### src/rtl/urng_sched_pkg.sv
// urng_sched_pkg: shared states, seed guard constants and defaults for the URNG scheduler
package urng_sched_pkg;
  typedef enum logic [1:0] {IDLE, SEED, WARM, RUN} state_t;
  localparam int DEF_N_REQ = 4;
  localparam int DEF_WARMUP = 8;
  localparam logic [31:0] G0 = 32'h2, G1 = 32'h8, G2 = 32'h10;
  localparam logic [31:0] T0 = 32'd2, T1 = 32'd8, T2 = 32'd16;
  function automatic logic [31:0] guard(input logic [31:0] s, input logic [31:0] thr, input logic [31:0] g);
    return (s < thr) ? (s | g) : s;
  endfunction
endpackage

### src/rtl/urng_sched_rr_arbiter.sv
// rr_arbiter: combinational round-robin pick; ports req/ptr in, one-hot gnt and winner index out
module rr_arbiter #(
  parameter int N_REQ = 4
) (
  input  logic [N_REQ-1:0] req,
  input  logic [2:0]       ptr,
  output logic [N_REQ-1:0] gnt,
  output logic [2:0]       win
);
  int best, d;
  always_comb begin
    best = N_REQ;
    d = 0;
    win = '0;
    for (int i = 0; i < N_REQ; i++) begin
      d = (i >= int'(ptr)) ? i - int'(ptr) : i + N_REQ - int'(ptr);
      if (req[i] && d < best) begin
        best = d;
        win = 3'(i);
      end
    end
    gnt = {{(N_REQ-1){1'b0}}, |req} << win;
  end
endmodule

### src/rtl/urng_sched.sv
// urng_sched: seeds/warms the shared Tausworthe URNG and deals its words round-robin to requesters; ports: clk, rst (async active-low), seed_req/seed0..2 in, urng_rst_n/urng_seed0..2 to URNG, urng_out from URNG, req/gnt handshake, rnd_data/rnd_valid/rnd_id delivery, busy, word_cnt
module urng_sched
  import urng_sched_pkg::*;
#(
  parameter int N_REQ = DEF_N_REQ,
  parameter int WARMUP = DEF_WARMUP
) (
  input  logic             clk,
  input  logic             rst,
  input  logic             seed_req,
  input  logic [31:0]      seed0,
  input  logic [31:0]      seed1,
  input  logic [31:0]      seed2,
  output logic             urng_rst_n,
  output logic [31:0]      urng_seed0,
  output logic [31:0]      urng_seed1,
  output logic [31:0]      urng_seed2,
  input  logic [31:0]      urng_out,
  input  logic [N_REQ-1:0] req,
  output logic [N_REQ-1:0] gnt,
  output logic [31:0]      rnd_data,
  output logic             rnd_valid,
  output logic [2:0]       rnd_id,
  output logic             busy,
  output logic [15:0]      word_cnt
);
  state_t state, nxt;
  logic [31:0] s0, s1, s2;
  logic [7:0] wcnt;
  logic [2:0] ptr, win;
  logic [N_REQ-1:0] arb_gnt;
  rr_arbiter #(.N_REQ(N_REQ)) u_arb (.req(req), .ptr(ptr), .gnt(arb_gnt), .win(win));
  assign gnt = (state == RUN) ? arb_gnt : '0;
  assign busy = state != RUN;
  assign urng_seed0 = guard(s0, T0, G0);
  assign urng_seed1 = guard(s1, T1, G1);
  assign urng_seed2 = guard(s2, T2, G2);
  always_comb begin
    nxt = (seed_req && state != SEED) ? SEED :
          (state == SEED) ? WARM :
          (state == WARM && wcnt == 8'(WARMUP-1)) ? RUN : state;
  end
  always_ff @(posedge clk or negedge rst) begin
    if (!rst) begin
      state <= IDLE;
      urng_rst_n <= 1'b0;
      {s0, s1, s2} <= '0;
      wcnt <= '0;
      ptr <= '0;
      rnd_data <= '0;
      rnd_valid <= 1'b0;
      rnd_id <= '0;
      word_cnt <= '0;
    end else begin
      state <= nxt;
      // URNG runs only while warming or serving; held in load during IDLE/SEED
      urng_rst_n <= (nxt == WARM) || (nxt == RUN);
      wcnt <= (state == WARM) ? wcnt + 8'd1 : '0;
      rnd_valid <= |gnt;
      if (seed_req && state != SEED) begin
        s0 <= seed0;
        s1 <= seed1;
        s2 <= seed2;
      end
      if (|gnt) begin
        rnd_data <= urng_out;
        rnd_id <= win;
        word_cnt <= word_cnt + 16'd1;
        ptr <= (win == 3'(N_REQ-1)) ? 3'd0 : win + 3'd1;
      end
      // a grant on the seed_req cycle still lands above, then SEED wipes the bookkeeping
      if (state == SEED) begin
        word_cnt <= '0;
        ptr <= '0;
      end
    end
  end
endmodule

### config.mk
export PLATFORM = ihp-sg13g2
export DESIGN_NAME = urng_sched
export DESIGN_NICKNAME = d
export VERILOG_FILES = /design/src/rtl/urng_sched_pkg.sv /design/src/rtl/urng_sched_rr_arbiter.sv /design/src/rtl/urng_sched.sv
export SDC_FILE = /design/constraint.sdc
export NUM_CORES = 1
export LEC_CHECK = 0
export ABC_AREA = 1
export BUFFER_PORTS_ARGS = -buffer_cell sg13g2_buf_2
export CAP_MARGIN = 30
export CORE_MARGIN = 24
export CORE_UTILIZATION = 54
export CTS_CLUSTER_SIZE = 8
export DETAILED_ROUTE_END_ITERATION = 10
export GPL_ROUTABILITY_DRIVEN = 0
export PLACE_DENSITY = 0.88
export SKIP_CTS_REPAIR_TIMING = 1
export SYNTH_ARGS = -nofsm -noshare
export SYNTH_HDL_FRONTEND = slang
export SYNTH_SLANG_ARGS = --single-unit
export TNS_END_PERCENT = 10
### constraint.sdc
create_clock -name clk -period 4.85 [get_ports clk]
set_input_delay 1.455 -clock clk [delete_from_list [all_inputs] [get_ports clk]]
set_output_delay 1.455 -clock clk [all_outputs]
set_load 0.05 [all_outputs]
### After elaboration in Yosys (flattened, before gate mapping)

Index checks and enable logic that the tools add are counted.

* shift-type cells: 1
* add/subtract/negate cells: 11
* muxes and demuxes: 23
* order comparisons: 11
* reductions and logical operators: 10
* eq/ne operators: 9

Operators with widths (number)
* $mux 32: 7
* $lt 32x32->1: 3
* $lt 32x4->1 const B: 2
* $lt 32x2->1 const B: 1
* $lt 32x5->1 const B: 1
* $mux 16: 2
* $add 16x1->16 const B: 1
* $sub 3x3->4 const A: 4
* $mux 2: 6
* $mux 3: 3
* $add 8x1->8 const B: 1
* $eq 2x2->1 const B: 4
* $eq 8x3->1 const B: 1
* $mux 4: 2
* $mux 8: 1
* $reduce_or 4->1: 2
* $sub 1x3->4 const A: 2
* $sub 2x3->4 const A: 2
* $ge 1x3->1 const A: 2
* $ge 2x3->1 const A: 2
* $logic_and 1x1->1: 6
* $mux 5: 1
* $shl 1x2->4: 1
* $add 3x1->3 const B: 1
* other kinds (7): 7

* output and inout port bits: 154
* logic and storage cells: 76
* register bits after elaboration: 162
* input port bits: 135

### Longest topological paths before layout

Gate-level depths: netlist (run 1).

* word-level depth: 19
* mapped depth: 14
* mapped depth without buffers: 14

### Cells and area by module

From an unflattened synthesis (run 1), not the netlist that was laid out.

* cells, all modules: 625
* area total of the unflattened synthesis: 12972.9 um^2

Modules (own cells, without submodules)
* urng_sched: sequential area each 7887.2 um^2, cells each 570, area each 12479.4 um^2, times used 1
* rr_arbiter: sequential area each 0.0 um^2, cells each 55, area each 493.5 um^2, times used 1

### Least setup slack after synthesis (run 1)

No wires, ideal clock.

* path kind: input-to-output
* from: input port req[0]
* to: output port gnt[0]
* buffers on the path: 0
* stages: 11
* data required time: 3.395 ns
* arrival time: 2.652 ns
* setup slack: 0.743 ns
* path through: nand2_1 inv_1 o21ai_1 nand2_1 nand2_1 nand2_1 o21ai_1 nand2_1 nand2_1 nand2_1 nor3_1

* cells in the longest elaborated chain, start to end: 13
* elaborated cells on any way between the ends: 16
* those cells by class: order compare: 3; shift: 1; mux: 7; reduce/logical: 5

RTL lines
* start: declaration: RTL line urng_sched.sv:19 `input logic [N_REQ-1:0] req,`
* $logic_and 1x1->1: RTL line urng_sched_rr_arbiter.sv:17 `if (req[i] && d < best) begin`
* $mux 32: RTL line urng_sched_rr_arbiter.sv:17
* $lt 32x32->1: RTL line urng_sched_rr_arbiter.sv:17
* $logic_and 1x1->1: RTL line urng_sched_rr_arbiter.sv:17
* $mux 32: RTL line urng_sched_rr_arbiter.sv:17
* $lt 32x32->1: RTL line urng_sched_rr_arbiter.sv:17
* $logic_and 1x1->1: RTL line urng_sched_rr_arbiter.sv:17
* $mux 32: RTL line urng_sched_rr_arbiter.sv:17
* $lt 32x32->1: RTL line urng_sched_rr_arbiter.sv:17
* $logic_and 1x1->1: RTL line urng_sched_rr_arbiter.sv:17
* $mux 2: RTL line urng_sched_rr_arbiter.sv:17
* $shl 1x2->4 *: RTL line urng_sched_rr_arbiter.sv:22 `gnt = {{(N_REQ-1){1'b0}}, |req} << win;`
* $mux 4 *: RTL line urng_sched.sv:33 `assign gnt = (state == RUN) ? arb_gnt : '0;`
* end: declaration: RTL line urng_sched.sv:20 `output logic [N_REQ-1:0] gnt,`

Mark *: on every way between the ends. The rest lies on a longest branch, timed or not.

### Final worst setup path (run 1)

Same ends and word-level chain as after synthesis.

==> results.py, run 1 <==
metrics = {
    "setup_path": {
        "required_ns": 3.39,
        "r2r-start": "state[0]",
        "path_cells": "buf_2 -> nand2_1 -> inv_1 -> o21ai_1 -> nand2_1 -> nand2_1 -> nand2_1 -> o21ai_1 -> nand2_1 -> nand2_1 -> nand2_1 -> nor3_1 -> buf_2",
        "critPathKind": "primary input to output port",
        "cp_max_fo": 6,
        "endpoint_kind": "output port",
        "crit_path_start": "req[0]",
        "worst_path_max_delay_cell": "buf_2",
        "crit_top_cell": "nand2_1",
        "max_stage_delay_ns": 0.20,
        "cp.arrival_ns": 2.81,
        "critPathLaunchType": "primary input",
    },
    "global_route": {
        "grt_pass1_vias": 5473,
        "grt_max_degree": 17,
        "grt_antenna_before_repair": 0,
        "overflow": 0,
        "grt_usage_pct": 9.97,
        "grt_first_pass_wirelength_um": 43900,
    },
    "synth": {
        "synth_ff_type": "dfrbpq_1",
        "yosys.area_share.simple_pct": 9.37,
        "synth_area_sq_um": 12500,
        "synth_comb_area_leader": "multiplexers",
        "synth_cell_types": 24,
        "synth_xor_area_share_pct": 0,
        "syn-num-nets": 715,
        "yosysSeqAreaShare_pct": 62.6,
        "netlist_instances": 580,
        "muxShareOfSynthArea_pct": 18.5,
        "syn_area_per_cell_sq_um": 21.5,
        "ys_ff_latch": 159,
        "synth_compound_area_share_pct": 1.68,
        "yosysWarnings": 1,
    },
    "timing": {
        "fmax_ghz": 0.235,
        "drv_fanout": 1,
        "finalClockSkew_ns": 0.00567,
        "relSlewSlack_pct": 88.1,
        "hold_viol": 0,
        "maxSlewViolCount": 0,
        "min_period_over_period_pct": 87.9,
        "setup_viol": 0,
        "fin_setup_tns_ns": 0,
        "min_period_ns": 4.26,
        "rsz0062_at_grt": "false",
        "worst_pin_slew_ns": 0.299,
    },
    "placement": {
        "place_inst": 805,
        "place_area_sq_um": 14600,
        "post-dp-hpwl_um": 24700,
        "io_buffers": 287,
    },
    "layout": {
        "stdcell_area_sq_um": 16100,
        "utilization_pct": 72.0,
        "diodes": 0,
        "fin_cells": 855,
        "layout-drive-gt1-share_pct": 40.1,
        "layout.cells.most_common_list": "buf_2 (287), dfrbpq_1 (159), mux2_1 (127)",
        "area_growth_pct": 29.3,
        "final_net_count": 991,
        "layout.cells.most_common": "buf_2",
    },
    "power_and_ir_drop": {
        "p_per_area_nw_per_um2": 386,
        "switchingPower_w": 0.00203,
        "seq_power_share_pct": 44.4,
        "power.leakage_nw": 546,
        "p_sw_share_pct": 32.7,
        "power_w": 0.00622,
        "ir_worst_vdd_v": 0.00433,
        "power_frac_clock_pct": 22.4,
        "intPower_w": 0.00419,
        "pwr-share-comb_pct": 33.2,
    },
    "worst_hold_path": {
        "hold_path_startpoint": "wcnt[0]",
        "min_path_type": "flop to flop",
    },
    "route": {
        "wl_um": 30500,
        "wire_per_inst_um": 35.6,
        "viasPerCell": 6.10,
        "vias": 5214,
        "detail-route-antenna-nets": 0,
        "first_pass_iters": 4,
        "drc_errors": 0,
        "drtIter0Drc": 311,
    },
    "clock_network": {
        "clk_path_buf_depth": 3,
        "clk_latency_ns": 0.37,
        "cts_tree": "built",
        "clockRootBuffer": "buf_8",
        "cts_sinks": 159,
        "numCtsBuffers": 49,
        "htree_levels": 5,
        "path_clk_slew_ns": 0.02,
    },
    "run": {
        "cap_violations": 0,
    },
    "floorplan": {
        "fp.dieW_um": 200,
        "initial_core_util_pct": 55.7,
        "rows": 39,
        "dieHeight_um": 200,
        "pin_count": 289,
        "dieArea_sq_um": 39900,
        "fp.coreArea_sq_um": 22400,
        "well_tap_count": 0,
    },
    "run_status": {
        "violations": "max-fanout violations",
        "status": "complete, but fails checks",
    },
}
==> power groups by stage <==
stage,Sequential (W),Combinational [W],Clock [W]
after floorplan,0.00293,0.00132,0
after detailed placement,0.00277,0.00206,0
final,0.00276,0.00206,0.00140
after global routing,0.00281,0.00215,0.00147
after CTS,0.00276,0.00207,0.00141
after global placement,0.00275,0.00203,0
==> stage by stage <==
| stage | hold WS [ns] | worst slack (ns) |
|---|---|---|
| floorplan | 0.246 | 0.743 |
| CTS | 0.269 | 0.606 |
| detailed placement | 0.258 | 0.610 |
| global route | 0.280 | 0.460 |
| finish | 0.269 | 0.586 |
| global placement | 0.256 | 0.754 |
==> layout make-up <==
type                            count  area (sq um)
Clock buffer                       49          1500
Tie cell                            1          7.26
Clock inverter                      1          5.44
Sequential cell                   159          7790
Fill cell                         890          6260
Multi-Input combinational cell    281          3680
Inverter                           28           152
Timing Repair Buffer              336          2960
==> state kept, by name (all words and copies together), names as in the netlist <==
register / flops
s2: 32
rnd_valid: 1
wcnt: 8
rnd_id: 2
ptr: 2
rnd_data: 32
s0: 32
s1: 32
state: 2
word_cnt: 16
==> cell usage after synthesis (6+ instances only) <==
cell type | n | area (sq um)
nand3_1 | 7 | 63.5
nor4_1 | 20 | 218
inv_1 | 28 | 152
a21oi_1 | 10 | 90.7
nand4_1 | 6 | 65.3
dfrbpq_1 | 159 | 7790
mux2_1 | 127 | 2300
nor3_1 | 26 | 236
nor2_1 | 36 | 261
buf_1 | 110 | 798
nand2_1 | 24 | 174
o21ai_1 | 10 | 90.7
==> per-layer routing <==
metal	vias up	global-route usage (%)	wire length (um)
Metal2	2501	25.7	16200
Metal4	0	0.201	904
Metal1	2573	-	-
Metal5	-	0	0
Metal3	140	15.1	13400
==> worst paths after layout <==
kind                                      to  slack, ns  depth (start not counted)
worst max-delay path                  gnt[0]       0.59                         13
worst min-delay path                 wcnt[0]       0.27                          1
worst max register to register        s0[10]       2.73                          9
worst min register to register       wcnt[0]       0.27                          1
max in group asynchronous       rnd_data[14]       2.47                          6
min in group asynchronous              s0[4]       1.34                          1
==> worst max-delay path, delay by kind of cell <==
| kind | cells | cell delay [ns] |
|---|---|---|
| compound gates | 2 | 0.22 |
| buf+inv | 3 | 0.32 |
| simple gates | 8 | 0.83 |
==> cells by family (layout without fill, tap and decap cells) <==
kind of cell    count (synthesis)  count (layout)
other cells                     1               1
mux                           127             127
flops                         159             159
simple gates                  132             132
buf+inv                       139             414
compound gates                 22              22
Note: power is estimated with default switching activity, not from simulation.
==> run 2, diff against run 1 <==
Settings changed: BUFFER_PORTS_ARGS -buffer_cell sg13g2_buf_2 to not set, CELL_PAD_IN_SITES_DETAIL_PLACEMENT set to 0, CELL_PAD_IN_SITES_GLOBAL_PLACEMENT set to 2, CORE_UTILIZATION 54 to 44, DONT_BUFFER_PORTS set to 1, PLACE_DENSITY 0.88 to not set, PLACE_DENSITY_LB_ADDON set to 0.1.
==> run 2 against run 1 <==
Compared with the run above: the run still ends with max-fanout violations unresolved; count of clock-buffer cells in the layout unchanged; sequential share of layout area grew 10 points; clock skew grew 0.0039 ns; largest cell class unchanged; non-clock buffer count down 312; critical path depth decreased by 2; final area fell by 17%; wire length fell by 11%; highest routed layer unchanged; utilization shrank 23 points; critical path type unchanged; hold slack got worse by 0.0050 ns; via count fell by 26%.
==> results.py, run 2 (same netlist as run 1, synthesis figures left out) <==
metrics = {
    "run_status": {
        "status": "complete, but fails checks",
        "violations": "max-fanout violations",
    },
    "power_and_ir_drop": {
        "p_per_area_nw_per_um2": 435,
        "power.leakage_nw": 976,
        "power_frac_clock_pct": 24.3,
        "pwr-share-comb_pct": 11.8,
        "switchingPower_w": 0.00190,
        "seq_power_share_pct": 63.9,
        "p_sw_share_pct": 32.9,
        "power_w": 0.00579,
        "ir_worst_vdd_v": 0.00255,
        "intPower_w": 0.00389,
    },
    "floorplan": {
        "fp.coreArea_sq_um": 27300,
        "initial_core_util_pct": 45.6,
        "fp.dieW_um": 216,
        "dieHeight_um": 216,
        "well_tap_count": 0,
        "rows": 43,
        "pin_count": 289,
        "dieArea_sq_um": 46700,
    },
    "layout": {
        "final.fill_count": 1463,
        "area_growth_pct": 6.92,
        "diodes": 0,
        "stdcell_area_sq_um": 13300,
        "layout.cells.most_common": "dfrbpq_1",
        "final_net_count": 679,
        "fin_cells": 543,
        "layout-drive-gt1-share_pct": 10.3,
        "layout.cells.most_common_list": "dfrbpq_1 (159), mux2_1 (127), nor2_1 (36)",
    },
    "placement": {
        "place_area_sq_um": 11800,
        "place_ws_ns": 0.656,
        "io_buffers": 0,
        "post-dp-hpwl_um": 21400,
        "place_inst": 493,
    },
    "global_route": {
        "grt_pass1_vias": 4114,
        "grt_first_pass_wirelength_um": 38400,
        "grt_antenna_before_repair": 0,
        "overflow": 0,
        "grt_max_degree": 160,
        "grt_usage_pct": 7.61,
    },
    "setup_path": {
        "cp.arrival_ns": 2.75,
        "required_ns": 3.39,
        "reg2reg_setup_slack_ns": 2.54,
        "critPathLaunchType": "primary input",
        "critPathKind": "primary input to output port",
        "cp_max_fo": 6,
        "endpoint_kind": "output port",
    },
    "timing": {
        "hold_viol": 0,
        "min_period_over_period_pct": 86.8,
        "drv_fanout": 1,
        "fmax_ghz": 0.238,
        "maxSlewViolCount": 0,
        "setup_viol": 0,
        "rsz0062_at_grt": "false",
        "min_period_ns": 4.21,
        "finalClockSkew_ns": 0.00959,
        "worst_slack_ns": 0.642,
        "worst_pin_slew_ns": 0.596,
        "relSlewSlack_pct": 76.2,
        "fin_setup_tns_ns": 0,
    },
    "clock_network": {
        "cts_sinks": 159,
        "clockRootBuffer": "buf_8",
        "numCtsBuffers": 49,
        "htree_levels": 5,
        "cts_tree": "built",
        "clk_latency_ns": 0.37,
        "path_clk_slew_ns": 0.03,
        "clk_path_buf_depth": 3,
    },
    "route": {
        "first_pass_iters": 4,
        "viasPerCell": 7.11,
        "drtIter0Drc": 195,
        "wire_per_inst_um": 50.2,
        "wl_um": 27300,
        "vias": 3859,
        "detail-route-antenna-nets": 0,
        "drc_errors": 0,
    },
    "run": {
        "cap_violations": 0,
    },
    "worst_hold_path": {
        "min_path_type": "flop to flop",
    },
}
run 2: path summary, 6_finish.rpt:
path,start,to,cells after the start
min,wcnt[0],wcnt[0],1
max,req[0],gnt[1],11
min reg2reg,wcnt[0],wcnt[0],1
max reg2reg,state[1],s1[23],8
min in group asynchronous,rst,word_cnt[12],0
max in group asynchronous,rst,s0[1],0
run 2: area by class of cell:
class,instances,area [sq um],area share (%)
inverters,28,152,1.14
tie cells,1,7.26,0.0545
flip-flops and latches,159,7790,58.5
clock inverters,1,5.44,0.0409
clock buffers,49,1500,11.3
repair buffers,24,174,1.31
multi-input cells,281,3680,27.6
run 2: power groups by stage:
stage	registers (W)	logic, W	clock network (W)
floorplan	0.00293	0.00132	0
global placement	0.00374	0.000670	0
detailed placement	0.00374	0.000679	0
CTS	0.00372	0.000690	0.00143
global route	0.00376	0.000744	0.00149
finish	0.00370	0.000681	0.00141
run 2: through the flow:
stage,hold WS (ns),util (%)
after floorplan,0.246,-
after global placement,0.257,43.2
after detailed placement,0.262,43.2
after CTS,0.270,48.8
after global routing,0.291,48.8
final,0.264,48.8
run 2: layer usage:
metal | global-route usage, % | wire, um | up-vias
Metal4 | 0 | 179 | 0
Metal1 | - | - | 1945
Metal5 | 0 | 0 | -
Metal2 | 18.1 | 14400 | 1880
Metal3 | 12.9 | 12700 | 34
run 2: critical path: stages:
cell and delay, ns:
nand2_1 0.04, inv_1 0.03, o21ai_1 0.11, nand2_1 0.19
nand2_1 0.08, nand2_1 0.08, o21ai_1 0.11, nand2_1 0.07
nand2_1 0.11, nand2b_1 0.09, nor2_1 0.39
==> run 3, diff against run 2 <==
Settings changed: MAX_ROUTING_LAYER set to Metal4, RECOVER_POWER set to 100.
==> run 3 against run 2 <==
Compared with the run above: sequential cell count is the same; first-iteration DRC count rose by 13%; sequential share of layout area is 0.10 points higher; the flow still finishes with violations (max-fanout violations); clock power hardly changed; sequential power is essentially flat; largest power group unchanged; critical endpoint unchanged; die area unchanged; worst setup slack worse by 0.0023 ns; final area decreased by 0.18%; combinational power hardly changed; wire length shrank 0.17%; utilization shrank 0.086 points; largest cell class unchanged.
==> results.py, run 3 (same netlist as run 1, synthesis figures left out) <==
metrics = {
    "clock_network": {
        "clockRootBuffer": "buf_8",
        "clk_path_buf_depth": 3,
        "path_clk_slew_ns": 0.03,
        "htree_levels": 5,
        "cts_sinks": 159,
        "clk_latency_ns": 0.37,
        "cts_tree": "built",
        "numCtsBuffers": 49,
    },
    "setup_path": {
        "reg2reg_setup_slack_ns": 2.33,
        "rr_worst_depth": 8,
        "max_stage_delay_ns": 0.40,
        "path_cells": "nand2_1 -> inv_1 -> o21ai_1 -> nand2_1 -> nand2_1 -> nand2_1 -> o21ai_1 -> nand2_1 -> nand2_1 -> nand2b_1 -> nor2_1",
        "cp_max_fo": 6,
        "critPathKind": "primary input to output port",
        "crit_top_cell": "nand2_1",
        "endpoint_kind": "output port",
        "cp.arrival_ns": 2.75,
        "crit_path_start": "req[0]",
        "r2r-start": "state[1]",
        "critPathLaunchType": "primary input",
        "reg2reg_to": "rnd_data[10]",
        "crit_path_end": "gnt[1]",
        "required_ns": 3.39,
        "worst_path_max_delay_cell": "nor2_1",
    },
    "route": {
        "drt-metal2-wl_um": 14400,
        "routed-wl-metal4_um": 156,
        "first_pass_iters": 4,
        "drtIter0Drc": 221,
        "drc_errors": 0,
        "vias": 3841,
        "viasPerCell": 7.07,
        "wire_per_inst_um": 50.1,
        "detail-route-antenna-nets": 0,
        "wl_um": 27200,
        "top_layer_used": "Metal4",
        "dr_wl_metal3_um": 12700,
    },
    "global_route": {
        "grt_usage_pct": 10.5,
        "grt_antenna_before_repair": 0,
        "grt_pass1_vias": 4119,
        "grt_first_pass_wirelength_um": 38400,
        "grt_max_degree": 160,
        "overflow": 0,
    },
    "power_and_ir_drop": {
        "power.leakage_nw": 977,
        "p_per_area_nw_per_um2": 435,
        "ir_worst_vdd_v": 0.00234,
        "power_w": 0.00579,
    },
    "floorplan": {
        "well_tap_count": 0,
        "dieArea_sq_um": 46700,
        "rows": 43,
        "fp.dieW_um": 216,
        "pin_count": 289,
        "dieHeight_um": 216,
        "initial_core_util_pct": 45.6,
        "fp.coreArea_sq_um": 27300,
    },
    "worst_hold_path": {
        "min_path_type": "flop to flop",
    },
    "layout": {
        "layout.cells.most_common_list": "dfrbpq_1 (159), mux2_1 (127), nor2_1 (36)",
        "stdcell_area_sq_um": 13300,
        "layout.cells.most_common": "dfrbpq_1",
        "final_net_count": 679,
        "diodes": 0,
        "final.fill_count": 1465,
        "area_growth_pct": 6.73,
        "final-seq-area_sq_um": 7790,
        "layout-drive-gt1-share_pct": 9.58,
        "multi_input_area_sq_um": 3660,
        "utilization_pct": 48.7,
    },
    "timing": {
        "worst_pin_slew_ns": 0.602,
        "min_period_ns": 4.21,
        "drv_fanout": 1,
        "rsz0062_at_grt": "false",
        "hold_viol": 0,
        "fin_setup_tns_ns": 0,
        "relSlewSlack_pct": 76.0,
        "fmax_ghz": 0.238,
        "setup_viol": 0,
        "finalClockSkew_ns": 0.00842,
        "maxSlewViolCount": 0,
        "worst_hold_slack_ns": 0.264,
        "min_period_over_period_pct": 86.8,
    },
    "placement": {
        "io_buffers": 0,
        "place_area_sq_um": 11800,
        "post-dp-hpwl_um": 21400,
    },
    "run_status": {
        "violations": "max-fanout violations",
        "status": "complete, but fails checks",
    },
    "run": {
        "cap_violations": 0,
    },
}
## run 3: power by group
group,total [W],switching (W),internal (W)
registers,0.00370,0.00119,0.00251
logic,0.000680,0.000283,0.000397
clock network,0.00141,0.000428,0.000977
## run 3: layout make-up
cell class / instances / share of cell area, %
Sequential cell: 159 / 58.6
Multi-Input combinational cell: 281 / 27.5
Clock buffer: 49 / 11.3
Timing Repair Buffer: 24 / 1.31
Inverter: 28 / 1.15
Tie cell: 1 / 0.0546
Clock inverter: 1 / 0.0410
## run 3: per-stage QoR
| stage | worst slack [ns] | std cells |
|---|---|---|
| 6_report | 0.640 | 543 |
| 4_1_cts | 0.656 | 543 |
| 3_5_place_dp | 0.656 | 493 |
| 2_1_floorplan | 0.743 | 580 |
| 5_1_grt | 0.506 | 543 |
| 3_3_place_gp | 0.685 | 493 |
## run 3: how the worst min path moves through the flow
| stage | start | slack (ns) | endpoint | cells after the start |
|---|---|---|---|---|
| floorplan | wcnt[0] | 0.25 | wcnt[0] | 1 |
| global placement | wcnt[0] | 0.26 | wcnt[0] | 1 |
| detailed placement | wcnt[0] | 0.26 | wcnt[0] | 1 |
| CTS | wcnt[0] | 0.27 | wcnt[0] | 1 |
| global route | wcnt[0] | 0.29 | wcnt[0] | 1 |
| finish | wcnt[0] | 0.26 | wcnt[0] | 1 |
## run 3: worst max-delay path: cells and delay by family
family | cells | cell delay [ns]
AOI/OAI and AO/OA | 2 | 0.23
and+or+nand+nor | 8 | 1.05
buffers and inverters | 1 | 0.03
## run 3: per-layer routing
layer   vias to the layer above  global-route usage, %
Metal5                        -                      -
Metal1                     1940                      -
Metal3                       26                   12.8
Metal2                     1875                   18.2
Metal4                        0                      0
